### config.mk
export PLATFORM = ihp-sg13g2
export DESIGN_NAME = i2s_serializer
export DESIGN_NICKNAME = d
export VERILOG_FILES = /design/src/rtl/i2s_serializer.sv
export SDC_FILE = /design/constraint.sdc
export NUM_CORES = 1
export LEC_CHECK = 0
export CORE_MARGIN = 25
export CORE_UTILIZATION = 35
export DETAILED_ROUTE_END_ITERATION = 10
export DONT_BUFFER_PORTS = 1
export PLACE_DENSITY_LB_ADDON = 0.05
export SYNTH_ARGS = -nofsm -noshare
export SYNTH_HDL_FRONTEND = slang
export SYNTH_SLANG_ARGS = --single-unit
### constraint.sdc
create_clock -name CLOCK_50 -period 1.3 [get_ports CLOCK_50]
set_clock_uncertainty 0.2 [all_clocks]
set_input_delay 0.195 -clock CLOCK_50 [delete_from_list [all_inputs] [get_ports CLOCK_50]]
set_output_delay 0.195 -clock CLOCK_50 [all_outputs]
set_load 0.05 [all_outputs]
### src/rtl/i2s_serializer.sv
// I2S playback serializer: double-buffers a left/right sample pair and shifts it out MSB-first
// on DACDAT, re-timed to the codec-mastered BCLK/DACLRCK sampled in the CLOCK_50 domain.
module i2s_serializer #(
  parameter int unsigned WIDTH         = 16,
  parameter int unsigned SYNC_STAGES   = 2,
  parameter int unsigned UNDERRUN_ZERO = 0
) (
  input  logic             CLOCK_50,
  input  logic             RESET_N,
  input  logic             BCLK,
  input  logic             DACLRCK,
  input  logic [WIDTH-1:0] leftSample,
  input  logic [WIDTH-1:0] rightSample,
  input  logic             sampleValid,
  output logic             DACDAT,
  output logic             frameReq,
  output logic             underrun,
  output logic             overrun
);

  localparam int unsigned   CW      = (WIDTH > 1) ? $clog2(WIDTH) : 1;
  localparam logic [CW-1:0] CNT_MAX = CW'(WIDTH - 1);

  localparam logic [1:0] ST_IDLE  = 2'd0;
  localparam logic [1:0] ST_LEFT  = 2'd1;
  localparam logic [1:0] ST_RIGHT = 2'd2;

  logic [SYNC_STAGES-1:0] r_bclk_sync;
  logic [SYNC_STAGES-1:0] r_lrck_sync;
  logic                   r_bclk_d;
  logic                   r_lrck_d;
  logic [SYNC_STAGES:0]   r_arm;
  logic [1:0]             r_state;
  logic [CW-1:0]          r_cnt;
  logic [2*WIDTH-1:0]     r_shift;
  logic [2*WIDTH-1:0]     r_last;
  logic [WIDTH-1:0]       r_hold_l;
  logic [WIDTH-1:0]       r_hold_r;
  logic                   r_hold_full;

  logic                   w_armed;
  logic                   w_bclk_s;
  logic                   w_lrck_s;
  logic                   w_bfall;
  logic                   w_lrise;
  logic                   w_lfall;
  logic [CW-1:0]          w_cnt_m1;
  logic [WIDTH-1:0]       w_cur_word;
  logic [2*WIDTH-1:0]     w_load_val;

  // Edges are ignored until the synchronizer pipeline has refilled after reset, so a DACLRCK
  // that is already high at release does not look like a frame start.
  assign w_armed  = r_arm[SYNC_STAGES];
  assign w_bclk_s = r_bclk_sync[SYNC_STAGES-1];
  assign w_lrck_s = r_lrck_sync[SYNC_STAGES-1];
  assign w_bfall  = w_armed & r_bclk_d & ~w_bclk_s;
  assign w_lrise  = w_armed & ~r_lrck_d & w_lrck_s;
  assign w_lfall  = w_armed & r_lrck_d & ~w_lrck_s;

  assign w_cnt_m1   = r_cnt - 1'b1;
  assign w_cur_word = (r_state == ST_RIGHT) ? r_shift[WIDTH-1:0] : r_shift[2*WIDTH-1:WIDTH];
  assign w_load_val = r_hold_full ? {r_hold_l, r_hold_r} :
                      ((UNDERRUN_ZERO != 0) ? '0 : r_last);

  always_ff @(posedge CLOCK_50 or negedge RESET_N) begin
    if (!RESET_N) begin
      r_bclk_sync <= '0;
      r_lrck_sync <= '0;
      r_bclk_d    <= 1'b0;
      r_lrck_d    <= 1'b0;
      r_arm       <= '0;
      r_state     <= ST_IDLE;
      r_cnt       <= '0;
      r_shift     <= '0;
      r_last      <= '0;
      r_hold_l    <= '0;
      r_hold_r    <= '0;
      r_hold_full <= 1'b0;
      DACDAT      <= 1'b0;
      frameReq    <= 1'b0;
      underrun    <= 1'b0;
      overrun     <= 1'b0;
    end else begin
      r_bclk_sync <= {r_bclk_sync[SYNC_STAGES-2:0], BCLK};
      r_lrck_sync <= {r_lrck_sync[SYNC_STAGES-2:0], DACLRCK};
      r_bclk_d    <= w_bclk_s;
      r_lrck_d    <= w_lrck_s;
      r_arm       <= {r_arm[SYNC_STAGES-1:0], 1'b1};
      frameReq    <= 1'b0;
      underrun    <= 1'b0;
      // A strobe that lands on a frame load does not lose data: the load drains the old pair.
      overrun     <= sampleValid & r_hold_full & ~w_lrise;

      if (sampleValid) begin
        r_hold_l    <= leftSample;
        r_hold_r    <= rightSample;
        r_hold_full <= 1'b1;
      end else if (w_lrise) begin
        r_hold_full <= 1'b0;
      end

      if (w_lrise) begin
        r_shift  <= w_load_val;
        frameReq <= 1'b1;
        underrun <= ~r_hold_full;
        DACDAT   <= w_load_val[2*WIDTH-1];
        r_cnt    <= CNT_MAX;
        r_state  <= ST_LEFT;
        if (r_hold_full) begin
          r_last <= w_load_val;
        end
      end else if (w_lfall && (r_state == ST_LEFT)) begin
        DACDAT  <= r_shift[WIDTH-1];
        r_cnt   <= CNT_MAX;
        r_state <= ST_RIGHT;
      end else if (w_bfall && (r_state != ST_IDLE)) begin
        if (r_cnt != '0) begin
          r_cnt  <= w_cnt_m1;
          DACDAT <= w_cur_word[w_cnt_m1];
        end else begin
          DACDAT <= 1'b0;
        end
      end
    end
  end

endmodule
Yosys cells after proc, flatten, opt, wreduce, memory -nomap -nowiden
Cells that the tools add are included.
{"block": "word_totals", "out_inout_bits": 4, "register_bits": 116, "in_bits": 37, "word_cells": 61}
{"block": "classes", "n_bitwise": 13, "n_eq_ne": 2, "order_cmp": 1, "add_sub_neg": 1, "n_mux": 18, "reduce_logical": 10}
{"op": "two-way mux 32 bit", "n": 1}
{"op": "two-way mux 16 bit", "n": 1}
{"op": "two-way mux 4 bit", "n": 4}
{"op": "two-way mux 1 bit", "n": 9}
{"op": "bitwise AND 1 bit", "n": 8}
{"op": "nonzero test 2 bit", "n": 3}
{"op": "nonzero test 3 bit", "n": 2}
{"op": "< comparator 4 x 5 -> 1 bit, second input constant", "n": 1}
{"op": "inverter 1 bit", "n": 5}
{"op": "binary-select mux 1 bit (select 4 bit)", "n": 1}
{"op": "two-way mux 2 bit", "n": 2}
{"op": "AND reduction 2 bit", "n": 2}
{"op": "nonzero test 4 bit", "n": 1}
{"op": "subtractor 4 x 1 -> 4 bit, second input constant", "n": 1}
{"op": "equality test 2 x 1 -> 1 bit, second input constant", "n": 1}
{"op": "equality test 2 bit, second input constant", "n": 1}
{"op": "logical AND 1 bit", "n": 2}

Longest topological paths before layout
Gate-level depths: netlist of run 1.
{"block": "depth", "depth_word": 8, "mapped_depth": 8, "depth_no_buf": 7}

Least setup slack after synthesis of run 1
Ideal clock, no wire load.
{"block": "synth_timing", "path_type": "register -> register", "start": "register r_state[0]", "end": "register DACDAT", "path_slack_ps": -13, "setup_ps": 121, "required_time_ps": 979, "arrival_time_ps": 991, "stages_incl_launch_ff": 7, "path_buffers": 1, "cell_sequence": "dfrbpq_1 > nand2b_2 > buf_8 > mux4_1 > a221oi_1 > a221oi_1 > or3_1"}
{"block": "synth_via", "elab_chain_len": 8}
{"element": "from (decl)", "line_no": "33", "text": "logic [1:0] r_state;"}
{"element": "from (signal assigned)", "line_no": "72", "text": "r_state <= ST_IDLE;"}
{"element": "from (signal assigned)", "line_no": "108", "text": "r_state <= ST_LEFT;"}
{"element": "from (signal assigned)", "line_no": "115", "text": "r_state <= ST_RIGHT;"}
{"element": "equality test 2 bit", "line_no": "61", "text": "assign w_cur_word = (r_state == ST_RIGHT) ? r_shift[WIDTH-1:0] : r_shift[2*WIDTH-1:WIDTH];"}
{"element": "two-way mux 16 bit", "line_no": "61"}
{"element": "binary-select mux 1 bit (select 4 bit)", "line_no": "119", "text": "DACDAT <= w_cur_word[w_cnt_m1];"}
{"element": "two-way mux 1 bit (implied by the code)", "line_no": "119"}
{"element": "two-way mux 1 bit", "line_no": "117", "text": "if (r_cnt != '0) begin"}
{"element": "two-way mux 1 bit", "line_no": "116", "text": "end else if (w_bfall && (r_state != ST_IDLE)) begin"}
{"element": "two-way mux 1 bit", "line_no": "112", "text": "end else if (w_lfall && (r_state == ST_LEFT)) begin"}
{"element": "two-way mux 1 bit", "line_no": "102", "text": "if (w_lrise) begin"}
{"element": "to (signal assigned)", "line_no": "106", "text": "DACDAT <= w_load_val[2*WIDTH-1];"}
{"element": "to (signal assigned)", "line_no": "113", "text": "DACDAT <= r_shift[WIDTH-1];"}
{"element": "to (signal assigned)", "line_no": "119"}
{"element": "to (decl)", "line_no": "15", "text": "output logic DACDAT,"}
Several ways; a longest one is shown, not always the timed one. The select of a mux whose other input is x is not followed.
A chain may end at the register's enable or synchronous reset.

Worst setup path in the final report of run 1
Ends and elaborated chain as after synthesis.

==> results.toml, run 1 <==
[global_route]
overflow = 0
antenna_found_initial = 0
grtUsageTotal = 0.0521
grt_pass1_wl_um = 26300
grt_start_max_net_pins = 116
grt_pass1_vias = 3850

[setup_path]
criticalPathCategory = "reg2reg"
start_kind = "flop"
path_max_fanout = 6
worstSetupEndpointType = "flop"
crit_required_ns = 1.35
slowest_stage = "mux4_1"
crit_chain = "nand2b_2, buf_4, buf_2, mux4_1, nor3_1, nor4_2, or3_1"
reg2reg_setup_slack_ns = -0.07
crit_start = "r_state[0]$_DFFE_PN0P_"
crit_arrival_ns = 1.42
reg2reg_from = "r_state[0]$_DFFE_PN0P_"
r2r-end = "DACDAT$_DFFE_PN0P_"
max_stage_delay_ns = 0.21
reg2reg_depth = 7

[timing]
fin_ws_ns = -0.0689
setup_viol = 1
slew_headroom = 0.907
drv_fanout = 1
timing.hold.ws_ns = -0.257
rsz0062_at_grt = "true"
fin_crit_ns = 1.37
slew_viol_final = 0
fmax_mhz = 731
post-route-period-util = 1.05
tightest_slew_ns = 0.232
hold_viol_final = 115

[power_and_ir_drop]
leakagePower_nw = 947
p_per_area_nw_per_um2 = 977
ir_worst_vdd_mv = 13.5
power.internal_mw = 9.85
combPwrFrac = 0.090
clkPwrFrac = 0.428
swShare = 0.172
seqPwrFrac = 0.482
power_switching_mw = 2.05
finalPower_mw = 11.9

[cts]
htreeDepth = 5
cts_tree = "built"
clock_path_buffers = 3
insertion_delay_ns = 0.36
clockRootBuffer = "buf_8"
clkSinkCount = 115
cts-buffers-inserted = 49
path_clk_slew_ns = 0.02

[synth]
yosysSeqAreaShare = 0.615
syn_avg_cell_area_sq_um = 21.8
ys_types = 32
synthesis.area_sq_um = 9170
ys_warn_count = 1
synth_cells = 420
synth_fp_nets = 457
synth_seq_cells = 115

[place]
hpwl_um = 10900
dp.cells = 444
port_buffers = 0
gp_congestion = 0.473

[floorplan]
start_util = 0.358
design.core.area_sq_um = 25600
dieHeight_um = 212
tap_cells = 0
die_x_um = 212
die_area_sq_um = 44900
rows = 42
num_io_pins = 41

[drt]
ant_nets = 0
wl_um = 16700
drt_iter0_drc = 126
metal3_length_um = 7670
wl_metal4_um = 426
num_vias = 3351
drcViolationCount = 0
first_pass_iters = 4
wl_metal2_um = 8560
viasPerCell = 5.80
wire_per_inst_um = 28.8

[min_path]
hold_path_class = "in2async"

[final_layout]
regArea_sq_um = 5630
synthToLayoutAreaGrowth_pct = 32.9
nFillCells = 1439
fin_cells = 578
drive_gt1_frac = 0.145
multiInputGateArea_sq_um = 3160
diodes = 0
nNetsFinal = 604

[flow_run]
maxCapViolCount = 0

[run_status]
violations = "negative hold slack, max-fanout violations, negative setup slack"
outcome = "complete, but fails checks"
-- timing repair --
action,4_1_cts,5_1_grt
hold buffers,70,1
endpoints found under the setup margin,2,36
hold endpoints to repair,154,116
pin swaps,3,1
gates cloned,0,0
setup buffers,0,2
resized for setup,3,2
-- cells by family (layout without fill, tap and decap cells) --
logic type             Yosys count  count (layout)  synth area share
AO/OA/AOI/OAI                   78              78            0.0815
buffers and inverters           40             198            0.0410
flip-flops                     115             115             0.615
multiplexers                    80              80             0.164
other                            1               1          0.000792
AND/OR/NAND/NOR                106             106            0.0986
-- state kept, by name, summed over array words and instances, names as in the netlist --
| register | flops |
|---|---|
| r_bclk_d | 1 |
| r_last | 32 |
| r_hold_full | 1 |
| frameReq | 1 |
| r_bclk_sync | 2 |
| r_arm | 3 |
| r_hold_l | 16 |
| r_state | 2 |
| r_lrck_sync | 2 |
| underrun | 1 |
| r_hold_r | 16 |
| r_cnt | 4 |
| r_lrck_d | 1 |
| DACDAT | 1 |
| overrun | 1 |
| r_shift | 31 |
-- per-stage QoR --
| stage | instance area [sq um] | TNS [ns] | hold slack, ns | worst slack [ns] | utilization |
|---|---|---|---|---|---|
| after floorplan | 9170 | 0 | -0.0164 | 0.0156 | - |
| after global placement | 9410 | -0.0511 | -0.0149 | -0.0511 | 0.367 |
| final | 12200 | -0.0689 | -0.257 | -0.0689 | 0.476 |
| after global routing | 12200 | -0.131 | -0.241 | -0.131 | 0.476 |
| after CTS | 12100 | -0.0760 | -0.225 | -0.0760 | 0.474 |
| after detailed placement | 9420 | -0.0986 | -0.0158 | -0.0936 | 0.368 |
-- layer usage --
metal   track usage  part of all wire  up-vias
Metal1            -                 -     1850
Metal2        0.122              0.51     1469
Metal3       0.0874              0.46       32
Metal4      0.00273             0.026        0
Metal5            0                 0        -
-- cell type report --
cell class,count,share of cell area
clock buffer,49,0.123
clock inverter,13,0.00581
inverter,11,0.00506
multi-input combinational,264,0.260
sequential,115,0.462
tie,1,0.000596
timing repair buffer,125,0.143
-- power by group through the flow --
stage	clock network [mW]	logic (mW)	registers (mW)
2_1_floorplan	0	0.713	5.69
3_3_place_gp	0	0.874	5.78
3_5_place_dp	0	0.889	5.78
4_1_cts	5.16	1.08	5.76
5_1_grt	5.37	1.18	5.80
6_report	5.09	1.07	5.74
-- cell usage after synthesis, drive strengths merged --
cell / number / area [sq um]
nand4: 2 / 21.8
nor3: 5 / 45.4
mux4: 2 / 76.2
inv: 11 / 61.7
a221oi: 3 / 43.5
tiehi: 1 / 7.26
a21oi: 33 / 299
and2: 28 / 254
or3: 2 / 25.4
nor2b: 4 / 36.3
nand2: 36 / 261
and3: 1 / 12.7
buf: 29 / 314
nand3: 2 / 18.1
nand2b: 3 / 32.7
mux2: 78 / 1420
nor4: 2 / 32.7
o21ai: 34 / 308
or2: 4 / 36.3
a21o: 5 / 63.5
dfrbpq: 115 / 5630
a22oi: 3 / 32.5
nor2: 17 / 127
-- worst max-delay path: cells and delay by family, from the launching register on --
kind / cells / cell delay, ns
buf+inv: 2 / 0.20
flops: 1 / 0.17
mux: 1 / 0.21
simple gates: 4 / 0.47
-- worst max-delay path by stage --
stage / cells after the start / to
after floorplan: 6 / DACDAT$_DFFE_PN0P_
after detailed placement: 7 / DACDAT$_DFFE_PN0P_
after global placement: 7 / DACDAT$_DFFE_PN0P_
final: 7 / DACDAT$_DFFE_PN0P_
after global routing: 8 / DACDAT$_DFFE_PN0P_
after CTS: 6 / DACDAT$_DFFE_PN0P_
-- placed cells by master (no fill, tap or decap), types with 4 or more instances in the layout --
| master | instances |
|---|---|
| a21o_1 | 5 |
| mux2_1 | 74 |
| inv_1 | 23 |
| buf_16 | 16 |
| and2_1 | 28 |
| buf_1 | 29 |
| buf_2 | 12 |
| buf_4 | 5 |
| nor3_1 | 5 |
| nor2b_1 | 4 |
| nand2_1 | 35 |
| or2_1 | 4 |
| buf_8 | 41 |
| a21oi_1 | 33 |
| mux2_2 | 4 |
| o21ai_1 | 34 |
| dfrbpq_1 | 115 |
| dlygate4sd3_1 | 71 |
| nor2_1 | 16 |
Note: power is estimated with default switching activity, not from simulation.
==> run 2: changes to the inputs <==
Settings changed: ABC_AREA set to 1, CORE_ASPECT_RATIO set to 1.25, CORE_UTILIZATION 35 to 55.
==> run 2 against run 1 <==
  * The run ends with negative hold slack, max-fanout violations unresolved
  * Wire length is 4.5% lower
  * Register-to-register slack improved by 0.07 ns
  * Hold slack gained 0.0049 ns
  * Largest cell class unchanged
  * Largest power group unchanged
  * Highest routed layer is now Metal5
==> results.toml, run 2 <==
[run_status]
outcome = "complete, but fails checks"
violations = "negative hold slack, max-fanout violations"

[global_route]
antenna_found_initial = 0
grt_pass1_vias = 3960
overflow = 0
grt_pass1_wl_um = 25400
grtUsageTotal = 0.0718
grt_start_max_net_pins = 117

[synth]
synthTopCellsByCount = "dfrbpq_1, nand2_1, o21ai_1"
synthesis.area_sq_um = 8950
synth_area_leaders = "dfrbpq_1, nand2_1, o21ai_1"
synth_top_area_share = 0.635
synth_seq_cells = 116
synth_ff_type = "dfrbpq_1"
synth.most_common_cell = "dfrbpq_1"
ys_warn_count = 1
synth_area_leader_cell = "dfrbpq_1"
synth_cells = 488
ys_types = 24
synth_fp_nets = 525
yosysSeqAreaShare = 0.635
syn_avg_cell_area_sq_um = 18.3

[floorplan]
die_x_um = 164
dieHeight_um = 193
tap_cells = 0
design.core.area_sq_um = 15800
num_io_pins = 41
rows = 37
die_area_sq_um = 31600
start_util = 0.565

[power_and_ir_drop]
p_per_area_nw_per_um2 = 1010
leakagePower_nw = 352
ir_worst_vdd_mv = 10.7

[setup_path]
crit_arrival_ns = 1.33
reg2reg_setup_slack_ns = 0.006
start_kind = "flop"
worstSetupEndpointType = "flop"
criticalPathCategory = "reg2reg"
reg2reg_depth = 12
reg2reg_from = "r_state[1]$_DFFE_PN0P_"
r2r-end = "DACDAT$_DFFE_PN0P_"
crit_required_ns = 1.34
path_max_fanout = 7

[drt]
num_vias = 3739
drcViolationCount = 0
wl_um = 15900
first_pass_iters = 4
viasPerCell = 5.75
wl_metal4_um = 299
wire_per_inst_um = 24.5
drt_iter0_drc = 182
wl_metal2_um = 9000
metal3_length_um = 6590
ant_nets = 0

[cts]
cts-buffers-inserted = 49
htreeDepth = 5
clkSinkCount = 116
path_clk_slew_ns = 0.02
postCtsHoldBufs = 69
clock_path_buffers = 3
cts_tree = "built"
clockRootBuffer = "buf_8"
insertion_delay_ns = 0.36

[timing]
slew_headroom = 0.911
rsz0062_at_grt = "true"
hold_viol_final = 116
post-route-period-util = 0.995
fin_crit_ns = 1.29
slew_viol_final = 0
timing.hold.ws_ns = -0.252
tightest_slew_ns = 0.223
timing.setup.tns_ns = 0
fmax_mhz = 773
setup_viol = 0
drv_fanout = 1

[final_layout]
layout_common_cells = "dfrbpq_1, nand2_1, dlygate4sd3_1, inv_1, o21ai_1"
drive_gt1_frac = 0.134
synthToLayoutAreaGrowth_pct = 34.9
layout_commonest_cell = "dfrbpq_1"
top_regs = "r_last (32), r_shift (32)"
diodes = 0
nFillCells = 641
nNetsFinal = 677
final_util = 0.762

[place]
port_buffers = 0
gp_congestion = 0.497
hpwl_um = 9870

[flow_run]
maxCapViolCount = 0

[min_path]
hold_path_class = "in2async"
-- run 2: worst max-delay path, stage by stage, from the launching register on --
cell and delay [ns]:
dfrbpq_2 0.20, inv_2 0.03, nor2_2 0.10, buf_8 0.11
nand2b_1 0.08, nand3_1 0.05, nand2_1 0.05, nor2b_1 0.07
nand2_1 0.06, nand3_1 0.05, nand2_1 0.07, nand2_1 0.04
a21oi_1 0.05
-- run 2: cells by family after synthesis --
| kind of cell | share of synthesized area |
|---|---|
| buffers and inverters | 0.0523 |
| multiplexers | 0.0568 |
| AND/OR/NAND/NOR | 0.176 |
| XOR/XNOR | 0.00162 |
| AO/OA/AOI/OAI | 0.0770 |
| flip-flops | 0.635 |
| other | 0.000811 |
-- run 2: layout make-up --
cell class | instances | area (sq um) | share of cell area
inverter | 54 | 303 | 0.0251
clock buffer | 49 | 1500 | 0.125
tie | 1 | 7.26 | 0.000601
sequential | 116 | 5690 | 0.471
clock inverter | 12 | 65.3 | 0.00541
multi-input combinational | 297 | 2800 | 0.232
timing repair buffer | 121 | 1700 | 0.141
-- run 2: how the worst max path moves through the flow --
stage,slack [ns],start,end,cells after the start
after floorplan,0.06,r_state[1]$_DFFE_PN0P_,DACDAT$_DFFE_PN0P_,12
after global placement,-0.1,r_arm[2]$_DFF_PN0_,r_last[12]$_DFFE_PN0P_,7
after detailed placement,-0.16,r_arm[2]$_DFF_PN0_,r_last[13]$_DFFE_PN0P_,7
after CTS,0.004,r_state[1]$_DFFE_PN0P_,DACDAT$_DFFE_PN0P_,12
after global routing,-0.11,r_state[0]$_DFFE_PN0P_,DACDAT$_DFFE_PN0P_,12
final,0.006,r_state[1]$_DFFE_PN0P_,DACDAT$_DFFE_PN0P_,12
-- run 2: what timing repair did --
item | CTS | global route
endpoints found under the hold margin | 154 | 116
setup buffers | 5 | 4
endpoints found under the setup margin | 60 | 61
pin swaps | 9 | 8
resized for setup | 15 | 7
-- run 2: per-layer routing --
layer | part of all wire | global-route usage | vias to the layer above
Metal2 | 0.57 | 0.189 | 1675
Metal4 | 0.019 | 0.000722 | 2
Metal1 | - | - | 2002
Metal3 | 0.41 | 0.107 | 60
Metal5 | 0.0018 | 0 | -
-- run 2: where the power goes --
part	switching [mW]	internal, mW	total, mW
sequential	0.236	5.54	5.78
combinational	0.645	0.726	1.37
clock	1.41	3.67	5.07
-- run 2: stage by stage --
step | total power, mW | hold WS [ns] | instances | cell area (sq um) | setup WS [ns]
floorplan | 6.56 | -0.0164 | 488 | 8950 | 0.0586
global placement | 6.87 | -0.0144 | 511 | 9200 | -0.0976
detailed placement | 6.89 | -0.0158 | 511 | 9200 | -0.162
CTS | 12.2 | -0.212 | 646 | 12000 | 0.00378
global route | 12.7 | -0.221 | 650 | 12100 | -0.110
finish | 12.2 | -0.252 | 650 | 12100 | 0.00597
==> run 3: changes to the inputs <==
Settings changed: CORE_ASPECT_RATIO 1.25 to not set.
==> run 3 against run 2 <==
  * The flow finishes with violations (negative hold slack, max-fanout violations, negative setup slack)
  * Sequential cell count unchanged
  * Core utilization down 5.7 points
  * Clock-buffer cell count unchanged
  * Via count down 0.96%
  * Combinational power about the same
  * Critical endpoint unchanged
  * Largest power group unchanged
==> results.toml, run 3 (synthesis results as in run 2) <==
[power_and_ir_drop]
ir_worst_vdd_mv = 12.2
leakagePower_nw = 380
swShare = 0.198
combPwrFrac = 0.135
clkPwrFrac = 0.292
power.internal_mw = 8.06
power_switching_mw = 1.99
finalPower_mw = 10.0
p_per_area_nw_per_um2 = 901
seqPwrFrac = 0.573

[setup_path]
crit_required_ns = 1.40
reg2reg_depth = 11
reg2reg_setup_slack_ns = -0.01
crit_arrival_ns = 1.41
criticalPathCategory = "reg2reg"
reg2reg_from = "r_state[1]$_DFFE_PN0P_"
r2r-end = "DACDAT$_DFFE_PN0P_"
worstSetupEndpointType = "flop"
start_kind = "flop"
path_max_fanout = 5

[cts]
htreeDepth = 5
clockRootBuffer = "buf_4"
clock_path_buffers = 3
clkSinkCount = 116
path_clk_slew_ns = 0.04
insertion_delay_ns = 0.42
cts_tree = "built"
cts-buffers-inserted = 49

[final_layout]
fin_cells = 635
layout_common_cells = "dfrbpq_1, nand2_1, inv_1, o21ai_1, dlygate4sd3_1"
top_regs = "r_last (32), r_shift (32)"
drive_gt1_frac = 0.159
nNetsFinal = 662
nFillCells = 691
multiInputGateArea_sq_um = 2850
layout_commonest_cell = "dfrbpq_1"
diodes = 0
regArea_sq_um = 5690
synthToLayoutAreaGrowth_pct = 24.6

[drt]
drcViolationCount = 0
ant_nets = 0
wl_metal2_um = 8480
metal3_length_um = 7080
viasPerCell = 5.83
wire_per_inst_um = 25.0
num_vias = 3703
first_pass_iters = 4
wl_metal4_um = 330
wl_um = 15900
drt_iter0_drc = 163

[timing]
rsz0062_at_grt = "true"
fin_ws_ns = -0.0141
drv_fanout = 1
timing.hold.ws_ns = -0.317
hold_viol_final = 116
setup_viol = 1
slew_headroom = 0.907
fin_crit_ns = 1.31
slew_viol_final = 0
tightest_slew_ns = 0.233
post-route-period-util = 1.01
timing.setup.tns_ns = -0.0141
fmax_mhz = 761

[place]
dp.cells = 513
port_buffers = 0
dp_slack_ns = -0.0506
gp_congestion = 0.476
hpwl_um = 9810

[global_route]
antenna_found_initial = 0
grt_pass1_vias = 3912
overflow = 0
grt_start_max_net_pins = 117
grt_pass1_wl_um = 24900
grtUsageTotal = 0.0687

[floorplan]
die_x_um = 178
die_area_sq_um = 31500
num_io_pins = 41
rows = 33
tap_cells = 0
start_util = 0.566
dieHeight_um = 178
design.core.area_sq_um = 15800

[flow_run]
maxCapViolCount = 0

[run_status]
outcome = "complete, but fails checks"
violations = "negative hold slack, max-fanout violations, negative setup slack"

[min_path]
hold_path_class = "in2async"
## run 3: what timing repair did
item / 4_1_cts / 5_1_grt
hold buffers: 51 / 1
endpoints found under the hold margin: 153 / 121
setup endpoints to repair: 13 / 43
gates cloned: 0 / 0
gates resized for setup: 4 / 38
setup buffers: 2 / 8
pin swaps: 1 / 12
## run 3: metal layers
| metal | part of all wire | GRT usage |
|---|---|---|
| Metal2 | 0.53 | 0.169 |
| Metal3 | 0.45 | 0.112 |
| Metal4 | 0.021 | 0 |
| Metal5 | 0.00019 | 0 |
## run 3: worst max-delay path, cell delays in order (launching register included)
cell	delay, ns
dfrbpq_2	0.22
nand2_2	0.13
buf_8	0.11
nand2b_1	0.04
nand3_1	0.08
nand2_1	0.06
nand2_1	0.06
nand2_1	0.05
nand3_1	0.08
nand2_1	0.06
nand2_1	0.05
a21oi_1	0.06
## run 3: metrics by stage
stage | cell area (sq um) | util
2_1_floorplan | 8950 | -
3_5_place_dp | 9180 | 0.581
3_3_place_gp | 9180 | 0.581
5_1_grt | 11100 | 0.705
6_report | 11100 | 0.705
4_1_cts | 11000 | 0.694
## run 3: worst max-delay path by stage
stage,cells after the start,endpoint,startpoint,slack [ns]
after floorplan,12,DACDAT$_DFFE_PN0P_,r_state[1]$_DFFE_PN0P_,0.06
after global placement,12,DACDAT$_DFFE_PN0P_,r_state[0]$_DFFE_PN0P_,-0.01
after detailed placement,12,DACDAT$_DFFE_PN0P_,r_state[0]$_DFFE_PN0P_,-0.05
after CTS,12,DACDAT$_DFFE_PN0P_,r_state[0]$_DFFE_PN0P_,-0.04
after global routing,12,DACDAT$_DFFE_PN0P_,r_state[1]$_DFFE_PN0P_,-0.07
final,11,DACDAT$_DFFE_PN0P_,r_state[1]$_DFFE_PN0P_,-0.01
## run 3: layout make-up
class / count / area share
flip-flops and latches: 116 / 0.510
multi-input cells: 297 / 0.255
repair buffers: 106 / 0.124
clock buffers: 49 / 0.0768
inverters: 54 / 0.0277
clock inverters: 12 / 0.00586
tie cells: 1 / 0.000651
## run 3: power by group through the flow
| stage | combinational [mW] | clock [mW] | sequential (mW) |
|---|---|---|---|
| after global placement | 1.08 | 0 | 5.79 |
| after global routing | 1.51 | 3.15 | 5.81 |
| final | 1.36 | 2.93 | 5.76 |
| after CTS | 1.24 | 2.95 | 5.75 |
| after detailed placement | 1.10 | 0 | 5.79 |
| after floorplan | 0.817 | 0 | 5.75 |
